This run uses the ASAP7 PDK with modified .lib files. The gates' delay, capacitance and power values were changed, so the results differ from those of the original ASAP7. The other PDK files (.lef, .gds, wire RC) are unchanged.

[src/rtl/lut_cfg_pkg.sv]
// Shared definitions for the run-time LUT5 configuration writer.
package lut_cfg_pkg;

  localparam int LUT_ADDR_W = 5;
  localparam int LUT_DEPTH  = 32;
  localparam int CNT_W      = 6;

  // Count value on which the final shift of a word happens.
  localparam logic [CNT_W-1:0] LAST_CNT = CNT_W'(LUT_DEPTH - 1);

  typedef enum logic [1:0] {
    ST_IDLE  = 2'd0,
    ST_SHIFT = 2'd1,
    ST_DONE  = 2'd2
  } state_e;

endpackage

[src/rtl/lut5_cfg_table.sv]
// Truth-table register with serial shift-in, combinational lookup and
// cascade output (the bit that leaves the table on the next shift).
module lut5_cfg_table
  import lut_cfg_pkg::*;
#(
  parameter logic [LUT_DEPTH-1:0] INIT = '0
) (
  input  logic                  clk,
  input  logic                  rst,
  input  logic                  shift_en,
  input  logic                  shift_bit,
  input  logic [LUT_ADDR_W-1:0] adr,
  output logic                  o,
  output logic                  cdo
);

  logic [LUT_DEPTH-1:0] table_q;
  logic [LUT_DEPTH-1:0] table_d;

  // Next table: shift one bit in at the LSB when enabled, else hold.
  always_comb begin
    // NOTE: default-assign first so every path drives table_d; otherwise a latch is inferred.
    table_d = table_q;
    if (shift_en) begin
      table_d = {table_q[LUT_DEPTH-2:0], shift_bit};
    end
  end

  // Table register; synchronous reset reloads the static INIT contents.
  always_ff @(posedge clk) begin
    // NOTE: sequential state uses non-blocking assignments so all flops update together.
    if (rst) begin
      table_q <= INIT;
    end else begin
      table_q <= table_d;
    end
  end

  // Zero-latency lookup, valid mid-shift too (consumers qualify with BUSY).
  assign o   = table_q[adr];
  assign cdo = table_q[LUT_DEPTH-1];

endmodule

[src/rtl/lut5_cfg_writer.sv]
// Run-time writer for a 5-input LUT: accepts a 32-bit truth-table word over
// valid/ready and shifts it MSB first into the table, one bit per CE cycle.
module lut5_cfg_writer
  import lut_cfg_pkg::*;
#(
  parameter logic [LUT_DEPTH-1:0] INIT = 32'h0000_0000,
  parameter                       LOC  = "UNPLACED"
) (
  input  logic                 CLK,
  input  logic                 RST,
  input  logic [LUT_DEPTH-1:0] CFG_DATA,
  input  logic                 CFG_VALID,
  output logic                 CFG_READY,
  input  logic                 CE,
  input  logic                 ADR0,
  input  logic                 ADR1,
  input  logic                 ADR2,
  input  logic                 ADR3,
  input  logic                 ADR4,
  output logic                 O,
  output logic                 CDO,
  output logic                 BUSY,
  output logic                 DONE
);

  // Placement attribute only; it never changes the function.
  if (LOC != "UNPLACED") begin : g_placed
  end

  state_e               state_q, state_d;
  logic [LUT_DEPTH-1:0] shreg_q, shreg_d;
  logic [CNT_W-1:0]     cnt_q, cnt_d;
  logic                 ready_q, ready_d;
  logic                 busy_q, busy_d;
  logic                 done_q, done_d;
  logic                 accept;
  logic                 shift_en;

  // Handshake, shift sequencing and next values of the registered outputs.
  always_comb begin
    state_d  = state_q;
    shreg_d  = shreg_q;
    cnt_d    = cnt_q;
    shift_en = 1'b0;
    accept   = CFG_VALID && ready_q;

    case (state_q)
      ST_IDLE: begin
        if (accept) begin
          shreg_d = CFG_DATA;
          cnt_d   = '0;
          state_d = ST_SHIFT;
        end
      end
      ST_SHIFT: begin
        if (CE) begin
          shift_en = 1'b1;
          shreg_d  = {shreg_q[LUT_DEPTH-2:0], 1'b0};
          // Count stops at 31 on the final shift; it restarts on acceptance.
          if (cnt_q == LAST_CNT) begin
            state_d = ST_DONE;
          end else begin
            cnt_d = cnt_q + 1'b1;
          end
        end
      end
      ST_DONE: begin
        // Accepting here removes the IDLE bubble for back-to-back words.
        if (accept) begin
          shreg_d = CFG_DATA;
          cnt_d   = '0;
          state_d = ST_SHIFT;
        end else begin
          state_d = ST_IDLE;
        end
      end
      default: state_d = ST_IDLE;
    endcase

    ready_d = (state_d != ST_SHIFT);
    busy_d  = (state_d == ST_SHIFT);
    done_d  = (state_d == ST_DONE);
  end

  // Controller state and registered outputs; reset overrides everything.
  always_ff @(posedge CLK) begin
    if (RST) begin
      state_q <= ST_IDLE;
      shreg_q <= '0;
      cnt_q   <= '0;
      ready_q <= 1'b1;
      busy_q  <= 1'b0;
      done_q  <= 1'b0;
    end else begin
      state_q <= state_d;
      shreg_q <= shreg_d;
      cnt_q   <= cnt_d;
      ready_q <= ready_d;
      busy_q  <= busy_d;
      done_q  <= done_d;
    end
  end

  lut5_cfg_table #(
    .INIT (INIT)
  ) u_table (
    .clk       (CLK),
    .rst       (RST),
    .shift_en  (shift_en),
    .shift_bit (shreg_q[LUT_DEPTH-1]),
    .adr       ({ADR4, ADR3, ADR2, ADR1, ADR0}),
    .o         (O),
    .cdo       (CDO)
  );

  assign CFG_READY = ready_q;
  assign BUSY      = busy_q;
  assign DONE      = done_q;

endmodule

[config.mk]
export PLATFORM = asap7
export DESIGN_NAME = lut5_cfg_writer
export DESIGN_NICKNAME = d
export VERILOG_FILES = /design/src/rtl/lut_cfg_pkg.sv /design/src/rtl/lut5_cfg_table.sv /design/src/rtl/lut5_cfg_writer.sv
export SDC_FILE = /design/constraint.sdc
export NUM_CORES = 1
export LEC_CHECK = 0
export ABC_AREA = 1
export ABC_CLOCK_PERIOD_IN_PS = 160
export BUFFER_PORTS_ARGS = -buffer_cell BUFx2_ASAP7_75t_R
export CAP_MARGIN = 20
export CORE_UTILIZATION = 59
export CORNER = TC
export CTS_CLUSTER_SIZE = 16
export DETAILED_ROUTE_END_ITERATION = 8
export GPL_TIMING_DRIVEN = 1
export PLACE_DENSITY = 0.92
export SKIP_CTS_REPAIR_TIMING = 1
export SYNTH_ARGS = -nofsm -noshare
export SYNTH_HDL_FRONTEND = slang
export SYNTH_SLANG_ARGS = --single-unit
export TC_NLDM_LIB_FILES = /design/modified/asap7sc7p5t_AO_RVT_TT_nldm_211120.lib /design/modified/asap7sc7p5t_INVBUF_RVT_TT_nldm_220122.lib /design/modified/asap7sc7p5t_OA_RVT_TT_nldm_211120.lib /design/modified/asap7sc7p5t_SIMPLE_RVT_TT_nldm_211120.lib /design/modified/asap7sc7p5t_SEQ_RVT_TT_nldm_220123.lib
export TNS_END_PERCENT = 50
[constraint.sdc]
# times in ps, capacitances in fF
create_clock -name CLK -period 160 [get_ports CLK]
set_input_delay 0 -clock CLK [delete_from_list [all_inputs] [get_ports CLK]]
set_output_delay 0 -clock CLK [all_outputs]
set_load 5 [all_outputs]
[asap7_excerpts/config.mk]
# Some lines of asap7/config.mk
# The design's config.mk overrides what is set with ?=.
export DONT_USE_CELLS          = *x1p*_ASAP7* *xp*_ASAP7*
export DONT_USE_CELLS          += SDF* ICG*
export IO_PLACER_H             ?= M4
export IO_PLACER_V             ?= M5
export PLACE_DENSITY ?= 0.60
export MIN_ROUTING_LAYER       ?= M2
export MIN_CLK_ROUTING_LAYER   ?= M4
export MAX_ROUTING_LAYER       ?= M7
[asap7_excerpts/tech.lef]
# Some lines of asap7/lef/asap7_tech_1x_201209.lef
LAYER M1
  TYPE ROUTING ;
  DIRECTION VERTICAL ;
  PITCH 0.036 ;
  WIDTH 0.018 ;
END M1
LAYER M2
  TYPE ROUTING ;
  DIRECTION HORIZONTAL ;
  WIDTH 0.018 ;
  PITCH 0.045 0.036 ;
END M2
LAYER M3
  TYPE ROUTING ;
  DIRECTION VERTICAL ;
  PITCH 0.036 ;
  WIDTH 0.018 ;
END M3
LAYER M4
  TYPE ROUTING ;
  DIRECTION HORIZONTAL ;
  PITCH 0.048 ;
  WIDTH 0.024 ;
END M4
LAYER M5
  TYPE ROUTING ;
  DIRECTION VERTICAL ;
  PITCH 0.048 ;
  WIDTH 0.024 ;
END M5
LAYER M6
  TYPE ROUTING ;
  DIRECTION HORIZONTAL ;
  PITCH 0.064 ;
  WIDTH 0.032 ;
END M6
LAYER M7
  TYPE ROUTING ;
  DIRECTION VERTICAL ;
  PITCH 0.064 ;
  WIDTH 0.032 ;
  TYPE ROUTING ;
  DIRECTION VERTICAL ;
END M7
# Some lines of asap7/lef/asap7sc7p5t_28_R_1x_220121a.lef
SITE asap7sc7p5t
  CLASS CORE ;
  SIZE 0.054 BY 0.270 ;
END asap7sc7p5t
[asap7_excerpts/setRC.tcl]
# Some lines of asap7/setRC.tcl
# Resistance in kohm and capacitance in fF, per um of wire. Final timing uses extracted values instead.
set_layer_rc -layer M2 -resistance 4.62311E-02 -capacitance 1.84542E-01
set_layer_rc -layer M3 -resistance 3.63251E-02 -capacitance 1.53955E-01
set_layer_rc -layer M4 -resistance 2.03083E-02 -capacitance 1.89434E-01
set_layer_rc -layer M5 -resistance 1.93005E-02 -capacitance 1.71593E-01
set_layer_rc -layer M6 -resistance 1.18619E-02 -capacitance 1.76146E-01
set_layer_rc -layer M7 -resistance 1.25311E-02 -capacitance 1.47030E-01
set_wire_rc -signal -resistance 3.23151E-02 -capacitance 1.73323E-01
set_wire_rc -clock -resistance 5.13971E-02 -capacitance 1.44549E-01
[asap7_excerpts/modified/cells.lib]
/* Modified .lib (not the original ASAP7 values) */
/* An excerpt, not the whole library; the values are the modified ones that the flow read. It holds,
   for a selection of cell families, the type with the most total area after synthesis (run 1). Some
   cells of the worst setup path after layout (run 1) are included. Delay tables are given for some
   arcs of that path, cut to the rows and columns near its slews and loads. Further tables are
   examples, with their first few index points only. Units and nominal conditions, the same in each
   file, are given once. Other cells, attributes and tables are omitted. */
/* /design/modified/asap7sc7p5t_AO_RVT_TT_nldm_211120.lib (modified) */
library (asap7sc7p5t_AO_RVT_TT_nldm_211120) {
  delay_model : table_lookup;
  capacitive_load_unit (1,ff);
  leakage_power_unit : "1pW";
  time_unit : "1ps";
  voltage_unit : "1V";
  nom_voltage : 0.7;
  lu_table_template (delay_template_7x7_x1) {
    variable_1 : input_net_transition;
    variable_2 : total_output_net_capacitance;
  }
  power_lut_template (power_template_7x7_x1) {
    variable_1 : input_transition_time;
    variable_2 : total_output_net_capacitance;
  }
  cell (AOI21x1_ASAP7_75t_R) {
    area : 0.11664;
    leakage_power () {
      value : 71.097;
    }
    pin (Y) {
      direction : output;
      function : "(!A1 * !B) + (!A2 * !B)";
      max_capacitance : 23.04;
      timing () {
        related_pin : "A2";
        timing_sense : negative_unate;
        timing_type : combinational;
        cell_fall (delay_template_7x7_x1) {
          index_1 ("5, 10");
          index_2 ("0.36, 0.72, 1.44");
          values ( \
            "4.51361, 5.23337, 6.64087", \
            "5.29721, 6.04645, 7.46326" \
          );
        }
      }
      internal_power () {
        related_pin : "B";
        when : "(!A1 * !A2)";
        rise_power (power_template_7x7_x1) {
          index_1 ("5, 10");
          index_2 ("0.36, 0.72, 1.44");
          values ( \
            "0.3399, 0.345189, 0.351643", \
            "0.332202, 0.33878, 0.344731" \
          );
        }
      }
    }
    pin (A1) {
      direction : input;
      capacitance : 0.945642;
    }
    pin (A2) {
      direction : input;
      capacitance : 0.818796;
    }
    pin (B) {
      direction : input;
      capacitance : 0.964215;
    }
  }
}
/* /design/modified/asap7sc7p5t_INVBUF_RVT_TT_nldm_220122.lib (modified) */
library (asap7sc7p5t_INVBUF_RVT_TT_nldm_211120) {
  lu_table_template (delay_template_7x7_x1) {
    variable_1 : input_net_transition;
    variable_2 : total_output_net_capacitance;
  }
  cell (BUFx2_ASAP7_75t_R) {
    area : 0.0729;
    leakage_power () {
      value : 77.7628;
    }
    pin (Y) {
      direction : output;
      function : "A";
      max_capacitance : 92.16;
    }
    pin (A) {
      direction : input;
      capacitance : 0.534279;
    }
  }
  cell (BUFx6f_ASAP7_75t_R) {
    area : 0.1458;
    pin (Y) {
      direction : output;
      function : "A";
      max_capacitance : 184.32;
      timing () {
        related_pin : "A";
        timing_sense : positive_unate;
        timing_type : combinational;
        cell_rise (delay_template_7x7_x1) {
          index_1 ("20, 40");
          index_2 ("46.08, 92.16, 184.32");
          values ( \
            "36.3217, 58.8115, 103.793", \
            "40.1015, 62.6367, 107.622" \
          );
        }
      }
    }
    pin (A) {
      direction : input;
      capacitance : 1.20287;
    }
  }
  cell (INVx1_ASAP7_75t_R) {
    area : 0.04374;
    leakage_power () {
      value : 42.9734;
    }
    pin (Y) {
      direction : output;
      function : "!A";
      max_capacitance : 46.08;
      timing () {
        related_pin : "A";
        timing_sense : negative_unate;
        timing_type : combinational;
        cell_rise (delay_template_7x7_x1) {
          index_1 ("5, 10");
          index_2 ("0.72, 1.44, 2.88");
          values ( \
            "3.93708, 5.60951, 8.87803", \
            "4.95864, 6.62106, 9.86835" \
          );
        }
      }
    }
    pin (A) {
      direction : input;
      capacitance : 0.564134;
    }
  }
}
/* /design/modified/asap7sc7p5t_OA_RVT_TT_nldm_211120.lib (modified) */
library (asap7sc7p5t_OA_RVT_TT_nldm_211120) {
  lu_table_template (delay_template_7x7_x1) {
    variable_1 : input_net_transition;
    variable_2 : total_output_net_capacitance;
  }
  cell (OA21x2_ASAP7_75t_R) {
    area : 0.10206;
    leakage_power () {
      value : 72.907;
    }
    pin (Y) {
      direction : output;
      function : "(A1 * B) + (A2 * B)";
      max_capacitance : 92.16;
      timing () {
        related_pin : "A1";
        timing_sense : positive_unate;
        timing_type : combinational;
        cell_rise (delay_template_7x7_x1) {
          index_1 ("5, 10, 20");
          index_2 ("1.44, 2.88, 5.76");
          values ( \
            "21.4556, 25.207, 31.718", \
            "23.0026, 26.7514, 33.2544", \
            "26.3699, 30.0617, 36.5762" \
          );
        }
      }
    }
    pin (A1) {
      direction : input;
      capacitance : 0.521403;
    }
    pin (A2) {
      direction : input;
      capacitance : 0.549798;
    }
    pin (B) {
      direction : input;
      capacitance : 0.538295;
    }
  }
}
/* /design/modified/asap7sc7p5t_SIMPLE_RVT_TT_nldm_211120.lib (modified) */
library (asap7sc7p5t_SIMPLE_RVT_TT_nldm_211120) {
  lu_table_template (delay_template_7x7_x1) {
    variable_1 : input_net_transition;
    variable_2 : total_output_net_capacitance;
  }
  power_lut_template (power_template_7x7_x1) {
    variable_1 : input_transition_time;
    variable_2 : total_output_net_capacitance;
  }
  cell (AND3x1_ASAP7_75t_R) {
    area : 0.08748;
    leakage_power () {
      value : 48.3648;
    }
    pin (Y) {
      direction : output;
      function : "(A * B * C)";
      max_capacitance : 46.08;
      timing () {
        related_pin : "A";
        timing_sense : positive_unate;
        timing_type : combinational;
        cell_rise (delay_template_7x7_x1) {
          index_1 ("5, 10, 20");
          index_2 ("0.72, 1.44");
          values ( \
            "14.2371, 16.6956", \
            "15.0794, 17.5687", \
            "16.9423, 19.3601" \
          );
        }
      }
    }
    pin (A) {
      direction : input;
      capacitance : 0.53078;
    }
    pin (B) {
      direction : input;
      capacitance : 0.497714;
    }
    pin (C) {
      direction : input;
      capacitance : 0.497061;
    }
  }
  cell (NAND2x1_ASAP7_75t_R) {
    area : 0.08748;
    leakage_power () {
      value : 52.9166;
    }
    pin (Y) {
      direction : output;
      function : "(!A) + (!B)";
      max_capacitance : 46.08;
      timing () {
        related_pin : "A";
        timing_sense : negative_unate;
        timing_type : combinational;
        cell_rise (delay_template_7x7_x1) {
          index_1 ("10, 20, 40");
          index_2 ("0.72, 1.44, 2.88, 5.76");
          values ( \
            "9.06937, 11.3655, 15.6871, 24.2897", \
            "11.813, 14.0659, 18.4411, 27.0432", \
            "15.9986, 18.9902, 24.1089, 32.7912" \
          );
        }
      }
    }
    pin (A) {
      direction : input;
      capacitance : 1.15851;
    }
    pin (B) {
      direction : input;
      capacitance : 1.15869;
    }
  }
  cell (NOR2x1_ASAP7_75t_R) {
    area : 0.08748;
    leakage_power () {
      value : 49.2377;
    }
    pin (Y) {
      direction : output;
      function : "(!A * !B)";
      max_capacitance : 46.08;
      timing () {
        related_pin : "B";
        timing_sense : negative_unate;
        timing_type : combinational;
        cell_fall (delay_template_7x7_x1) {
          index_1 ("80, 160");
          index_2 ("0.72, 1.44");
          values ( \
            "18.9771, 24.4029", \
            "25.3567, 32.7603" \
          );
        }
      }
      internal_power () {
        related_pin : "B";
        rise_power (power_template_7x7_x1) {
          index_1 ("5, 10, 20");
          index_2 ("0.72, 1.44");
          values ( \
            "0.25317, 0.258132", \
            "0.245144, 0.252778", \
            "0.239632, 0.243701" \
          );
        }
      }
    }
    pin (A) {
      direction : input;
      capacitance : 0.811102;
    }
    pin (B) {
      direction : input;
      capacitance : 0.823916;
    }
  }
  cell (OR2x2_ASAP7_75t_R) {
    area : 0.08748;
    leakage_power () {
      value : 64.58;
    }
    pin (Y) {
      direction : output;
      function : "(A) + (B)";
      max_capacitance : 92.16;
      timing () {
        related_pin : "A";
        timing_sense : positive_unate;
        timing_type : combinational;
        cell_rise (delay_template_7x7_x1) {
          index_1 ("5, 10");
          index_2 ("1.44, 2.88");
          values ( \
            "13.27, 15.6897", \
            "14.5353, 16.9664" \
          );
        }
      }
    }
    pin (A) {
      direction : input;
      capacitance : 0.577657;
    }
    pin (B) {
      direction : input;
      capacitance : 0.593671;
    }
  }
  cell (XNOR2x2_ASAP7_75t_R) {
    area : 0.16038;
    leakage_power () {
      value : 149.018;
    }
    pin (Y) {
      direction : output;
      function : "(A * B) + (!A * !B)";
      max_capacitance : 92.16;
      timing () {
        related_pin : "A";
        timing_sense : positive_unate;
        timing_type : combinational;
        when : "B";
        cell_rise (delay_template_7x7_x1) {
          index_1 ("5, 10");
          index_2 ("1.44, 2.88, 5.76");
          values ( \
            "11.8424, 13.8409, 17.2731", \
            "12.4668, 14.4651, 17.8979" \
          );
        }
      }
    }
    pin (A) {
      direction : input;
      capacitance : 1.03101;
    }
    pin (B) {
      direction : input;
      capacitance : 0.996769;
    }
  }
}
/* /design/modified/asap7sc7p5t_SEQ_RVT_TT_nldm_220123.lib (modified) */
library (asap7sc7p5t_SEQ_RVT_TT_nldm_220123) {
  lu_table_template (delay_template_7x7) {
    variable_1 : input_net_transition;
    variable_2 : total_output_net_capacitance;
  }
  power_lut_template (passive_power_template_7x1) {
    variable_1 : input_transition_time;
  }
  cell (DFFHQNx1_ASAP7_75t_R) {
    area : 0.2916;
    leakage_power () {
      value : 167.708;
    }
    pin (QN) {
      direction : output;
      function : "IQN";
      max_capacitance : 46.08;
      timing () {
        related_pin : "CLK";
        timing_sense : non_unate;
        timing_type : rising_edge;
        cell_fall (delay_template_7x7) {
          index_1 ("20, 40");
          index_2 ("1.44, 2.88");
          values ( \
            "31.1581, 35.8144", \
            "34.3106, 38.966" \
          );
        }
      }
    }
    pin (CLK) {
      direction : input;
      capacitance : 0.469989;
      internal_power () {
        when : "(!D * !QN)";
        fall_power (passive_power_template_7x1) {
          index_1 ("5, 10");
          values ( \
            "0.751726, 0.747231" \
          );
        }
      }
    }
    pin (D) {
      direction : input;
      capacitance : 0.553234;
    }
    ff (IQN,IQNN) {
      clocked_on : "CLK";
      next_state : "!D";
    }
  }
}
Results with the modified .lib:
Cells and area after synthesis (run 1), for the excerpt's cell types

Instances and area:

| library cell                  | count | area of all instances (um^2) |
|---|---|---|
| DFFHQNx1                      | 73    | 21.287 |
| AOI21x1                       | 101   | 11.781 |
| NOR2x1                        | 39    | 3.412 |
| AND3x1                        | 36    | 3.149 |
| NAND2x1                       | 29    | 2.537 |
| BUFx2                         | 26    | 1.895 |
| INVx1                         | 33    | 1.443 |
| OR2x2                         | 8     | 0.700 |
| BUFx6f                        | 4     | 0.583 |
| OA21x2                        | 5     | 0.510 |
| XNOR2x2                       | 1     | 0.160 |
| types not in the excerpt (11) | 85    | 10.643 |
| all cells                     | 440   | 58.101 |

Slew, load and delay along the final worst setup path (run 1)

With extracted wires. A load is pins plus wire; the timer also models wire resistance, so a delay can differ from the table's value at that load.

Path kind: register to register
Launch clock arrival: 46.2 ps

Arcs:

| library cell | timing arc | transitions  | wire delay to the input (ps) | input transition (ps) | fanout | output load (fF) | arc delay (ps) | arrival at the output (ps) |
|---|---|---|---|---|---|---|---|---|
| DFFHQNx1     | CLK -> QN  | rise -> fall | 0.0                          | 27.5                  | 3      | 2.82             | 36.6           | 82.9 |
| NAND2x1      | A -> Y     | fall -> rise | 0.3                          | 19.7                  | 2      | 2.59             | 17.4           | 100.6 |
| BUFx6f       | A -> Y     | rise -> rise | 0.1                          | 23.0                  | 65     | 61.05            | 33.3           | 134.0 |
| NOR2x1       | B -> Y     | rise -> fall | 21.5                         | 100.1                 | 1      | 1.44             | 26.4           | 181.9 |
| AOI21x1      | B -> Y     | fall -> rise | 0.2                          | 28.7                  | 1      | 0.89             | 11.8           | 193.8 |
| BUFx2        | A -> Y     | rise -> rise | 0.1                          | 17.8                  | 1      | 0.93             | 14.8           | 208.7 |
| AOI21x1      | A2 -> Y    | rise -> fall | 0.1                          | 6.2                   | 1      | 0.77             | 5.5            | 214.3 |

Arrival: 214.4 ps
Data required time: 206.4 ps
Setup slack: -8.0 ps

Results with the modified .lib:
==> results of run 1 <==
==> report_power, final <==
group          internal [W]  switching (W)
Clock              0.000162       0.000208
Sequential         0.000798      0.0000354
Combinational      0.000189       0.000189
Total               0.00115       0.000432
==> layer usage <==
| layer | global-route usage, % | wire length (um) | up-vias |
|---|---|---|---|
| M7 | 0 | 0 | - |
| M6 | 0 | 0 | 0 |
| M5 | 3.35 | 75 | 0 |
| M4 | 2.02 | 96 | 59 |
| M3 | 19.1 | 708 | 283 |
| M2 | 17.8 | 400 | 2443 |
| M1 | - | - | 1797 |
==> through the flow <==
stage	instance area, um2	power (W)	hold WS, ps	setup WS, ps	utilization, %
after floorplan	58.1	0.00113	5.12	22.1	-
after global placement	61.8	0.00115	17.7	18.6	64.4
after detailed placement	61.8	0.00116	18.0	14.3	64.4
after CTS	63.4	0.00149	-34.5	-0.00616	66.0
after global routing	72.0	0.00161	-2.50	-9.30	75.0
final	72.0	0.00158	-0.342	-8.01	75.0
==> final timing paths <==
path	start	endpoint	slack [ps]	cells after the start
max	DONE$_SDFF_PP0_	shreg_q[17]$_SDFFE_PP0P_	-8	6
min	CFG_DATA[15]	shreg_q[15]$_SDFFE_PP0P_	-0.3	6
max reg2reg	DONE$_SDFF_PP0_	shreg_q[17]$_SDFFE_PP0P_	-8	6
min reg2reg	u_table.table_q[19]$_SDFFE_PP0P_	u_table.table_q[19]$_SDFFE_PP0P_	32	1
==> cell type report <==
cell class,count,area (um2)
clock buffers,11,1.17
clock inverters,5,0.394
fillers,357,24.1
inverters,38,1.74
multi-input cells,294,32.1
flip-flops and latches,73,21.3
well taps,72,2.10
repair buffers,174,13.2
==> state kept, by name, indices dropped and copies added, names as in the netlist <==
signal	cells
CFG_READY	1
cnt_q	6
DONE	1
BUSY	1
u_table.table_q	32
shreg_q	32
==> cell families (layout without fill, tap and decap cells) <==
family | count (synthesis) | count (layout) | synth area share (%)
AO/OA/AOI/OAI | 173 | 173 | 36.3
XOR/XNOR | 2 | 2 | 0.552
buffers and inverters | 73 | 228 | 8.16
flip-flops | 73 | 73 | 36.6
AND/OR/NAND/NOR | 119 | 119 | 18.4
==> cell usage after synthesis <==
master / instances / area share (%)
BUFx2: 26 / 3.3
INVx2: 5 / 0.50
OR2x2: 8 / 1.2
BUFx3: 2 / 0.30
XNOR2x2: 1 / 0.28
AO21x1: 32 / 4.8
OA21x2: 5 / 0.88
BUFx4f: 3 / 0.60
AND3x1: 36 / 5.4
BUFx6f: 4 / 1.0
XOR2x2: 1 / 0.28
AND2x2: 2 / 0.30
AOI21x1: 101 / 20
AOI211x1: 30 / 9.0
INVx1: 33 / 2.5
AOI22x1: 5 / 1.3
NAND2x1: 29 / 4.4
OR3x2: 1 / 0.18
NAND3x1: 2 / 0.55
DFFHQNx1: 73 / 37
NOR2x1: 39 / 5.9
NAND2x2: 2 / 0.50
==> tightest hold or removal path: stages <==
cell and delay (ps):
BUFx2 11, BUFx2 12, BUFx2 13, AOI21x1 6, BUFx2 12, AOI21x1 5
==> impl_results.md, run 1 <==
- Run status: finished, violations left
- Violations in the final reports: negative hold slack, negative setup slack
- Peak clock frequency supported by timing: 5.95 GHz
- Max VDD drop: 0.00785 V
- Arrival time at the worst endpoint: 214 ps
- Horizontal die dimension: 11.9 um
- Fraction of final layout cells with drive strength greater than 1: 36.1%
- Congestion Overflow GR: 0
- Most common cell type on the critical path: AOI21x1
- Total iterations of the first detailed-routing run: 4
- Most common cell after layout, fill and taps aside: BUFx2
- Max-cap violation count: 0
- Syn Area/Cell: 0.132 um2
- Worst Hold Margin: -0.342 ps
- Wire length per cell: 1.92 um
- Inserted Clock Buffers: 9
- Number of nets still failing antenna checks after routing: 0
- Netlist area before placement: 58.1 um2
- Synthesized flop and latch total: 73
- I/O pin cnt: 46
- Gr usage total: 8.74%
- Power density of the placed cells: 22000 nW/um2
- Via count of the first global-routing pass: 3872
- Worst path bufs/invs: 2
- Final period utilization: 105%
- Synthesis warning total: 1
- Total clock sinks: 73
- Critical path cell sequence: NAND2x1, BUFx6f, NOR2x1, AOI21x1, BUFx2, AOI21x1
- Worst setup path category: flip-flop to flip-flop
- CTS tree: built
- Unrepaired setup endpoints after global routing: true
- Largest net degree at the start of global routing: 66
- Final Worst Setup Slack: -8.01 ps
- Mapped Cells: 440
- Unique cell type count in the Yosys netlist: 22
- Register clock-pin slew on the reported worst setup and hold paths: 33 ps
- Max-slew violation total from the final report: 0
- Seq/Total Area, Yosys: 36.6%
- Net count after synthesis: 481
- HP Class: input pin to flip-flop
- Per-cell via count in the routed design: 6.87
- Commonest cells after routing, fill and taps aside: BUFx2, AOI21x1, DFFHQNx1
- Initial core utilization: 60.5%
- Non-filler instance count after layout: 667
- Cell Count Post-Placement: 534
- Final #Nets: 631
- Worst clock skew: 4.88 ps
- Clock tree root buffer cell: BUFx2
- Number of antenna cells inserted: 0
- Leak: 34.7 nW
- Final routed DRC violation total: 0
- Number of vias in the routed layout: 4582
- Die boundary height: 11.9 um
- Initial DRC count: 106
- Startpoint class of the critical path: flip-flop
- Wire length of the first global-routing pass: 1620 um
- Worst rel slew slack: 68.4%
- Setup Total Neg Slack: -43.4 ps
- Critical Path Fanout Max: 65
- HPWL after detailed placement: 670 um
- Routability congestion estimate: 0.526
- Port Buffer Count: 45
- Buffers from clock root to sink, at most: 2
- H-tree levels: 3
- Gate family responsible for the most delay along the worst path: buffers and inverters
- Area of the core region: 96.1 um2
- Maximum single-stage delay on the critical path: 37 ps
- Final Hold Vio Count: 1
- Relative area change from synthesis to final layout: 23.9%
- Total of endpoints with negative setup slack in the final report: 8
- Worst path slowest cell: DFFHQNx1
- Latest clock arrival within the worst-skew pair: 47 ps
- Critical Path End Type: flip-flop
- Die footprint: 142 um2
- Row Count: 36
- Shortest clock period the worst path allows after layout: 168 ps
- Least-Margin Pin Slew: 101 ps
- Total routed wirelength: 1280 um
- Required time of the critical path: 206 ps
(Power assumes the default switching activity.)
==> run 2: changes to the inputs <==
--- a/config.mk
+++ b/config.mk
@@ -9,12 +9,13 @@
 export ABC_CLOCK_PERIOD_IN_PS = 160
 export BUFFER_PORTS_ARGS = -buffer_cell BUFx2_ASAP7_75t_R
 export CAP_MARGIN = 20
-export CORE_UTILIZATION = 59
+export CORE_UTILIZATION = 60
 export CORNER = TC
+export CTS_BUF_LIST = BUFx8_ASAP7_75t_R
 export CTS_CLUSTER_SIZE = 16
 export DETAILED_ROUTE_END_ITERATION = 8
 export GPL_TIMING_DRIVEN = 1
-export PLACE_DENSITY = 0.92
+export PLACE_DENSITY = 0.94
 export SKIP_CTS_REPAIR_TIMING = 1
 export SYNTH_ARGS = -nofsm -noshare
 export SYNTH_HDL_FRONTEND = slang
Results with the modified .lib:
==> impl_results.md, run 2 (synthesis gave the netlist of run 1 again) <==
- Run status: finished, violations left
- Violations in the final reports: negative hold slack, negative setup slack
- Setup Total Neg Slack: -11.3 ps (+32.1 ps)
- Final Hold Vio Count: 1 (unchanged)
- Critical path cell sequence: INVx2, NAND2x1, BUFx6f, NOR2x1, NAND2x1, AOI21x1
- Worst path bufs/invs: 2 (unchanged)
- Largest net degree at the start of global routing: 66 (unchanged)
- Initial core utilization: 61.2% (+0.67 points)
- Total iterations of the first detailed-routing run: 4 (unchanged)
- Buffers from clock root to sink, at most: 2 (unchanged)
- CTS tree: built
- Most common cell type on the critical path: NAND2x1
- Instance area after placement: 61.8 um2 (about the same)
- Detailed-routed wire length on M3: 597 um (-16%)
- Worst setup path category: flip-flop to flip-flop
- Fraction of final layout cells with drive strength greater than 1: 29.8% (-6.3 points)
- Critical Path Fanout Max: 65 (unchanged)
- Final Worst Setup Slack: -6.16 ps (+1.85 ps)
- Via count of the first global-routing pass: 3810 (-1.6%)
- Port Buffer Count: 45 (unchanged)
- Max-cap violation count: 0 (unchanged)
- Register clock-pin slew on the reported worst setup and hold paths: 13 ps (-20 ps)
- Leak: 32.9 nW (-5.0%)
- Fraction of power consumed by sequential logic: 50.8% (-1.9 points)
- Cell Count Post-Placement: 534 (unchanged)
- Number of cells on the worst reg-to-reg path: 6 (unchanged)
- Final period utilization: 104% (-1.2 points)
- Unrepaired setup endpoints after global routing: false
- Clock tree root buffer cell: BUFx8
- RR Endpoint: cnt_q[3]$_SDFFE_PP0P_
- Biggest regs: shreg_q (32), u_table.table_q (32), cnt_q (6)
- Congestion Overflow GR: 0 (unchanged)
- Latest clock arrival within the worst-skew pair: 40 ps (-8 ps)
- Wire length of the first global-routing pass: 1660 um (+2.8%)
- Row Count: 36 (unchanged)
- Gate family responsible for the most delay along the worst path: simple AND/OR/NAND/NOR gates
- Net switching power figure: 0.000424 W (-1.7%)
- Inserted Clock Buffers: 9 (unchanged)
- Arrival time at the worst endpoint: 201 ps (-14 ps)
- Power density of the placed cells: 24200 nW/um2 (+10%)
- Relative area change from synthesis to final layout: 18.3%
- Total routed wirelength: 1130 um (-12%)
- Die boundary height: 11.8 um (-0.70%)
- Routability congestion estimate: 0.526 (+0.13%)
- Wire length on M4: 101 um (+5.2%)
- Final #Nets: 579 (-8.2%)
- Number of cells on the worst hold path: 4 (-2)
- Least-Margin Pin Slew: 120 ps (+18.9 ps)
- Gate power share: 20.2% (-3.7 points)
- Worst rel slew slack: 62.5% (-5.9 points)
- Total clock sinks: 73 (unchanged)
- Overall Power: 0.00166 W (+5.1%)
- Horizontal die dimension: 11.8 um (-0.70%)
- Critical Path End Type: flip-flop
- Startpoint class of the critical path: flip-flop
- Gr usage total: 9.16% (+0.42 points)
- I/O pin cnt: 46 (unchanged)
- Worst path slowest cell: NOR2x1
- Share of power burned in the clock network: 29.0% (+5.6 points)
- Commonest cells after routing, fill and taps aside: BUFx2, AOI21x1, DFFHQNx1
- Most common cell after layout, fill and taps aside: BUFx2
- Peak clock frequency supported by timing: 6.02 GHz (+1.1%)
- Die footprint: 140 um2 (-1.4%)
- Number of nets still failing antenna checks after routing: 0 (unchanged)
- Maximum single-stage delay on the critical path: 31 ps (-6 ps)
- Worst clock skew: 3.21 ps (-1.67 ps)
- Worst reg2reg setup slack: -6 ps (+2 ps)
- HPWL after detailed placement: 662 um (-1.1%)
- Total of endpoints with negative setup slack in the final report: 3 (-5)
- Switch share: 25.5% (-1.8 points)
- Hold Crit Start: CE
- Shortest clock period the worst path allows after layout: 166 ps (-1.85 ps)
- HP Class: input pin to flip-flop
- Initial DRC count: 96 (-9.4%)
- Final routed DRC violation total: 0 (unchanged)
- Number of antenna cells inserted: 0 (unchanged)
- Worst Hold Margin: -0.0533 ps (+0.288 ps)
- Post-layout instance area: 68.7 um2 (-4.6%)
- Internal portion of total power: 0.00124 W (+7.7%)
- Number of vias in the routed layout: 4270 (-6.8%)
- Max VDD drop: 0.00973 V (+24%)
- Max-slew violation total from the final report: 0 (unchanged)
- Wire length per cell: 1.84 um (-4.1%)
- Per-cell via count in the routed design: 6.94 (+1.1%)
- WHS Endpoint: DONE$_SDFF_PP0_
- Wl on M2: 392 um (-2.0%)
- H-tree levels: 3 (unchanged)
- Non-filler instance count after layout: 615 (-7.8%)
- Worst r2r src: BUSY$_SDFF_PP0_
- Area of the core region: 95.0 um2 (-1.1%)
- Required time of the critical path: 195 ps (-12 ps)
[run 2: worst register-to-register path, stage delays in order (launching register included)]
cell and delay (ps):
DFFHQNx1 30, INVx2 7, NAND2x1 12, BUFx6f 30, NOR2x1 63, NAND2x1 15, AOI21x1 7
[run 2: worst max path at each step]
stage	from	endpoint	cells past startpoint
after floorplan	BUSY$_SDFF_PP0_	shreg_q[25]$_SDFFE_PP0P_	7
final	BUSY$_SDFF_PP0_	cnt_q[3]$_SDFFE_PP0P_	6
after global routing	u_table.table_q[16]$_SDFFE_PP0P_	O	7
after global placement	DONE$_SDFF_PP0_	cnt_q[5]$_SDFFE_PP0P_	8
after detailed placement	DONE$_SDFF_PP0_	cnt_q[5]$_SDFFE_PP0P_	8
after CTS	u_table.table_q[16]$_SDFFE_PP0P_	O	7
[run 2: layout make-up]
type                            count  area, um2
Multi-Input combinational cell    294       32.1
Fill cell                         389       26.3
Sequential cell                    73       21.3
Timing Repair Buffer              122       9.30
Tap cell                           72       2.10
Clock buffer                       10       1.75
Inverter                           38       1.74
Clock inverter                      6      0.467
[run 2: power groups by stage]
stage	clock, W	combinational (W)	sequential [W]
3_5_place_dp	0	0.000298	0.000861
3_3_place_gp	0	0.000293	0.000860
5_1_grt	0.000497	0.000350	0.000847
2_1_floorplan	0	0.000270	0.000857
4_1_cts	0.000478	0.000300	0.000844
6_report	0.000481	0.000335	0.000844
[run 2: routing by layer]
layer  global-route usage, %  vias to the layer above  part of all wire (%)
M6                         0                        0                     0
M5                      3.40                        0                   3.6
M7                         0                        -                     0
M3                      18.4                      249                    53
M1                         -                     1693                     -
M2                      19.9                     2284                    35
M4                      3.05                       44                   8.9
[run 2: through the flow]
step / setup slack, ps / util (%)
after detailed placement: 13.4 / 65.0
after floorplan: 22.1 / -
after global placement: 16.3 / 65.0
after global routing: 4.77 / 72.3
after CTS: 10.1 / 67.3
final: -6.16 / 72.3
==> run 3: changes to the inputs <==
--- a/config.mk
+++ b/config.mk
@@ -15,7 +15,7 @@
 export CTS_CLUSTER_SIZE = 16
 export DETAILED_ROUTE_END_ITERATION = 8
 export GPL_TIMING_DRIVEN = 1
-export PLACE_DENSITY = 0.94
+export PLACE_DENSITY_LB_ADDON = 0.1
 export SKIP_CTS_REPAIR_TIMING = 1
 export SYNTH_ARGS = -nofsm -noshare
 export SYNTH_HDL_FRONTEND = slang
Results with the modified .lib:
==> impl_results.md, run 3 (synthesis gave the netlist of run 1 again) <==
- Number of cells on the worst hold path: 5 (+1)
- Routability congestion estimate: 0.526 (about the same)
- Startpoint class of the critical path: flip-flop
- Wl on M2: 392 um (unchanged)
- Via count of the first global-routing pass: 3713 (-2.5%)
- Power density of the placed cells: 23900 nW/um2 (-1.2%)
- Port Buffer Count: 45 (unchanged)
- Congestion Overflow GR: 0 (unchanged)
- WHS Endpoint: shreg_q[17]$_SDFFE_PP0P_
- Cell Count Post-Placement: 537 (+0.56%)
- Detailed-routed wire length on M3: 494 um (-17%)
- Least-Margin Pin Slew: 109 ps (-10.9 ps)
- Number of antenna cells inserted: 0 (unchanged)
- Total iterations of the first detailed-routing run: 2 (-2)
- Relative area change from synthesis to final layout: 19.0%
- Total clock sinks: 73 (unchanged)
- Final Hold Vio Count: 0 (-1)
- Critical Path End Type: flip-flop
- Worst rel slew slack: 65.9% (+3.4 points)
- Horizontal die dimension: 11.8 um (unchanged)
- Buffers from clock root to sink, at most: 2 (unchanged)
- Initial core utilization: 61.2% (unchanged)
- Final routed DRC violation total: 0 (unchanged)
- Arrival time at the worst endpoint: 193 ps (-8 ps)
- I/O pin cnt: 46 (unchanged)
- Wire length on M4: 70 um (-31%)
- Commonest cells after routing, fill and taps aside: BUFx2, AOI21x1, DFFHQNx1
- Non-filler instance count after layout: 619 (+0.65%)
- Peak clock frequency supported by timing: 6.30 GHz (+4.7%)
- HP Class: input pin to flip-flop
- Wire length per cell: 1.59 um (-14%)
- Biggest regs: shreg_q (32), u_table.table_q (32), cnt_q (6)
- Die footprint: 140 um2 (unchanged)
- Number of cells on the worst reg-to-reg path: 5 (-1)
- CTS tree: built
- Worst clock skew: 2.72 ps (-0.494 ps)
- Post-placement worst setup slack: 8.56 ps (-4.87 ps)
- Worst setup path category: flip-flop to flip-flop
- Per-cell via count in the routed design: 6.57 (-5.4%)
- Gr usage total: 8.72% (-0.44 points)
- Worst reg2reg setup slack: 1 ps (+7 ps)
- Inserted Clock Buffers: 9 (unchanged)
- Leak: 33.1 nW (+0.48%)
- Final #Nets: 583 (+0.69%)
- Critical Path Fanout Max: 65 (unchanged)
- Largest net degree at the start of global routing: 66 (unchanged)
- Final Worst Setup Slack: 1.31 ps (+7.48 ps)
- Register clock-pin slew on the reported worst setup and hold paths: 11 ps (about the same)
- Setup Total Neg Slack: 0 ps (+11.3 ps)
- Area of the core region: 95.0 um2 (unchanged)
- Post-layout instance area: 69.1 um2 (+0.59%)
- Clock tree root buffer cell: BUFx8
- Final period utilization: 99.2% (-4.7 points)
- Run status: completed
- Max VDD drop: 0.00957 V (-1.7%)
- Most common cell after layout, fill and taps aside: BUFx2
- Fraction of final layout cells with drive strength greater than 1: 30.2% (+0.33 points)
- Required time of the critical path: 194 ps (about the same)
- Total of endpoints with negative setup slack in the final report: 0 (-3)
- Shortest clock period the worst path allows after layout: 159 ps (-7.48 ps)
- Max-cap violation count: 0 (unchanged)
- Total routed wirelength: 984 um (-13%)
- Worst Hold Margin: 2.26 ps (+2.31 ps)
- Die boundary height: 11.8 um (unchanged)
- Top routing layer used: M5
- Initial DRC count: 74 (-23%)
- Worst r2r src: DONE$_SDFF_PP0_
- Instance area after placement: 62.1 um2 (+0.52%)
- H-tree levels: 3 (unchanged)
- Row Count: 36 (unchanged)
- HPWL after detailed placement: 646 um (-2.5%)
- Wire length of the first global-routing pass: 1620 um (-2.9%)
- Hold Crit Start: CFG_DATA[17]
- RR Endpoint: shreg_q[23]$_SDFFE_PP0P_
- Max-slew violation total from the final report: 0 (unchanged)
- Number of vias in the routed layout: 4067 (-4.8%)
- Number of nets still failing antenna checks after routing: 0 (unchanged)
- Unrepaired setup endpoints after global routing: false
- Latest clock arrival within the worst-skew pair: 39 ps (about the same)
- Fillcell total: 490 (+26%)
[run 3: per-stage QoR]
stage | utilization (%) | total power, W
finish | 72.8 | 0.00165
global route | 72.8 | 0.00169
CTS | 67.7 | 0.00162
detailed placement | 65.3 | 0.00116
global placement | 65.3 | 0.00116
floorplan | - | 0.00113
[run 3: worst max path at each step]
| stage | start | endpoint | slack, ps | cells after the start |
|---|---|---|---|---|
| after global routing | DONE$_SDFF_PP0_ | shreg_q[23]$_SDFFE_PP0P_ | 2 | 5 |
| final | DONE$_SDFF_PP0_ | shreg_q[23]$_SDFFE_PP0P_ | 1 | 5 |
| after floorplan | BUSY$_SDFF_PP0_ | shreg_q[25]$_SDFFE_PP0P_ | 22 | 7 |
| after global placement | DONE$_SDFF_PP0_ | cnt_q[5]$_SDFFE_PP0P_ | 12 | 8 |
| after detailed placement | DONE$_SDFF_PP0_ | cnt_q[5]$_SDFFE_PP0P_ | 9 | 8 |
| after CTS | DONE$_SDFF_PP0_ | cnt_q[5]$_SDFFE_PP0P_ | 9 | 8 |
[run 3: critical path: stages, from the launching register on]
cell,delay [ps]
DFFHQNx1,33
NAND2x1,17
BUFx6f,31
NOR2x1,27
AOI21x1,13
AOI21x1,8
[run 3: final cells by class]
class | count | area (um2) | share of cell area (%)
multi-input cells | 294 | 32.1 | 46.4
flip-flops and latches | 73 | 21.3 | 30.8
repair buffers | 126 | 9.70 | 14.0
well taps | 72 | 2.10 | 3.04
clock buffers | 11 | 1.92 | 2.78
inverters | 38 | 1.74 | 2.51
clock inverters | 5 | 0.306 | 0.443
[run 3: routing by layer]
layer / vias to the layer above / global-route usage [%]
M4: 30 / 3.31
M6: 0 / 0
M2: 2195 / 19.3
M5: 0 / 2.32
M1: 1701 / -
M7: - / 0
M3: 141 / 17.6
[run 3: power by group]
group | leakage, nW | internal [W] | switching [W]
clock | 1.73 | 0.000286 | 0.000189
combinational | 19.4 | 0.000161 | 0.000171
sequential | 11.9 | 0.000811 | 0.0000326
total | 33.1 | 0.00126 | 0.000393
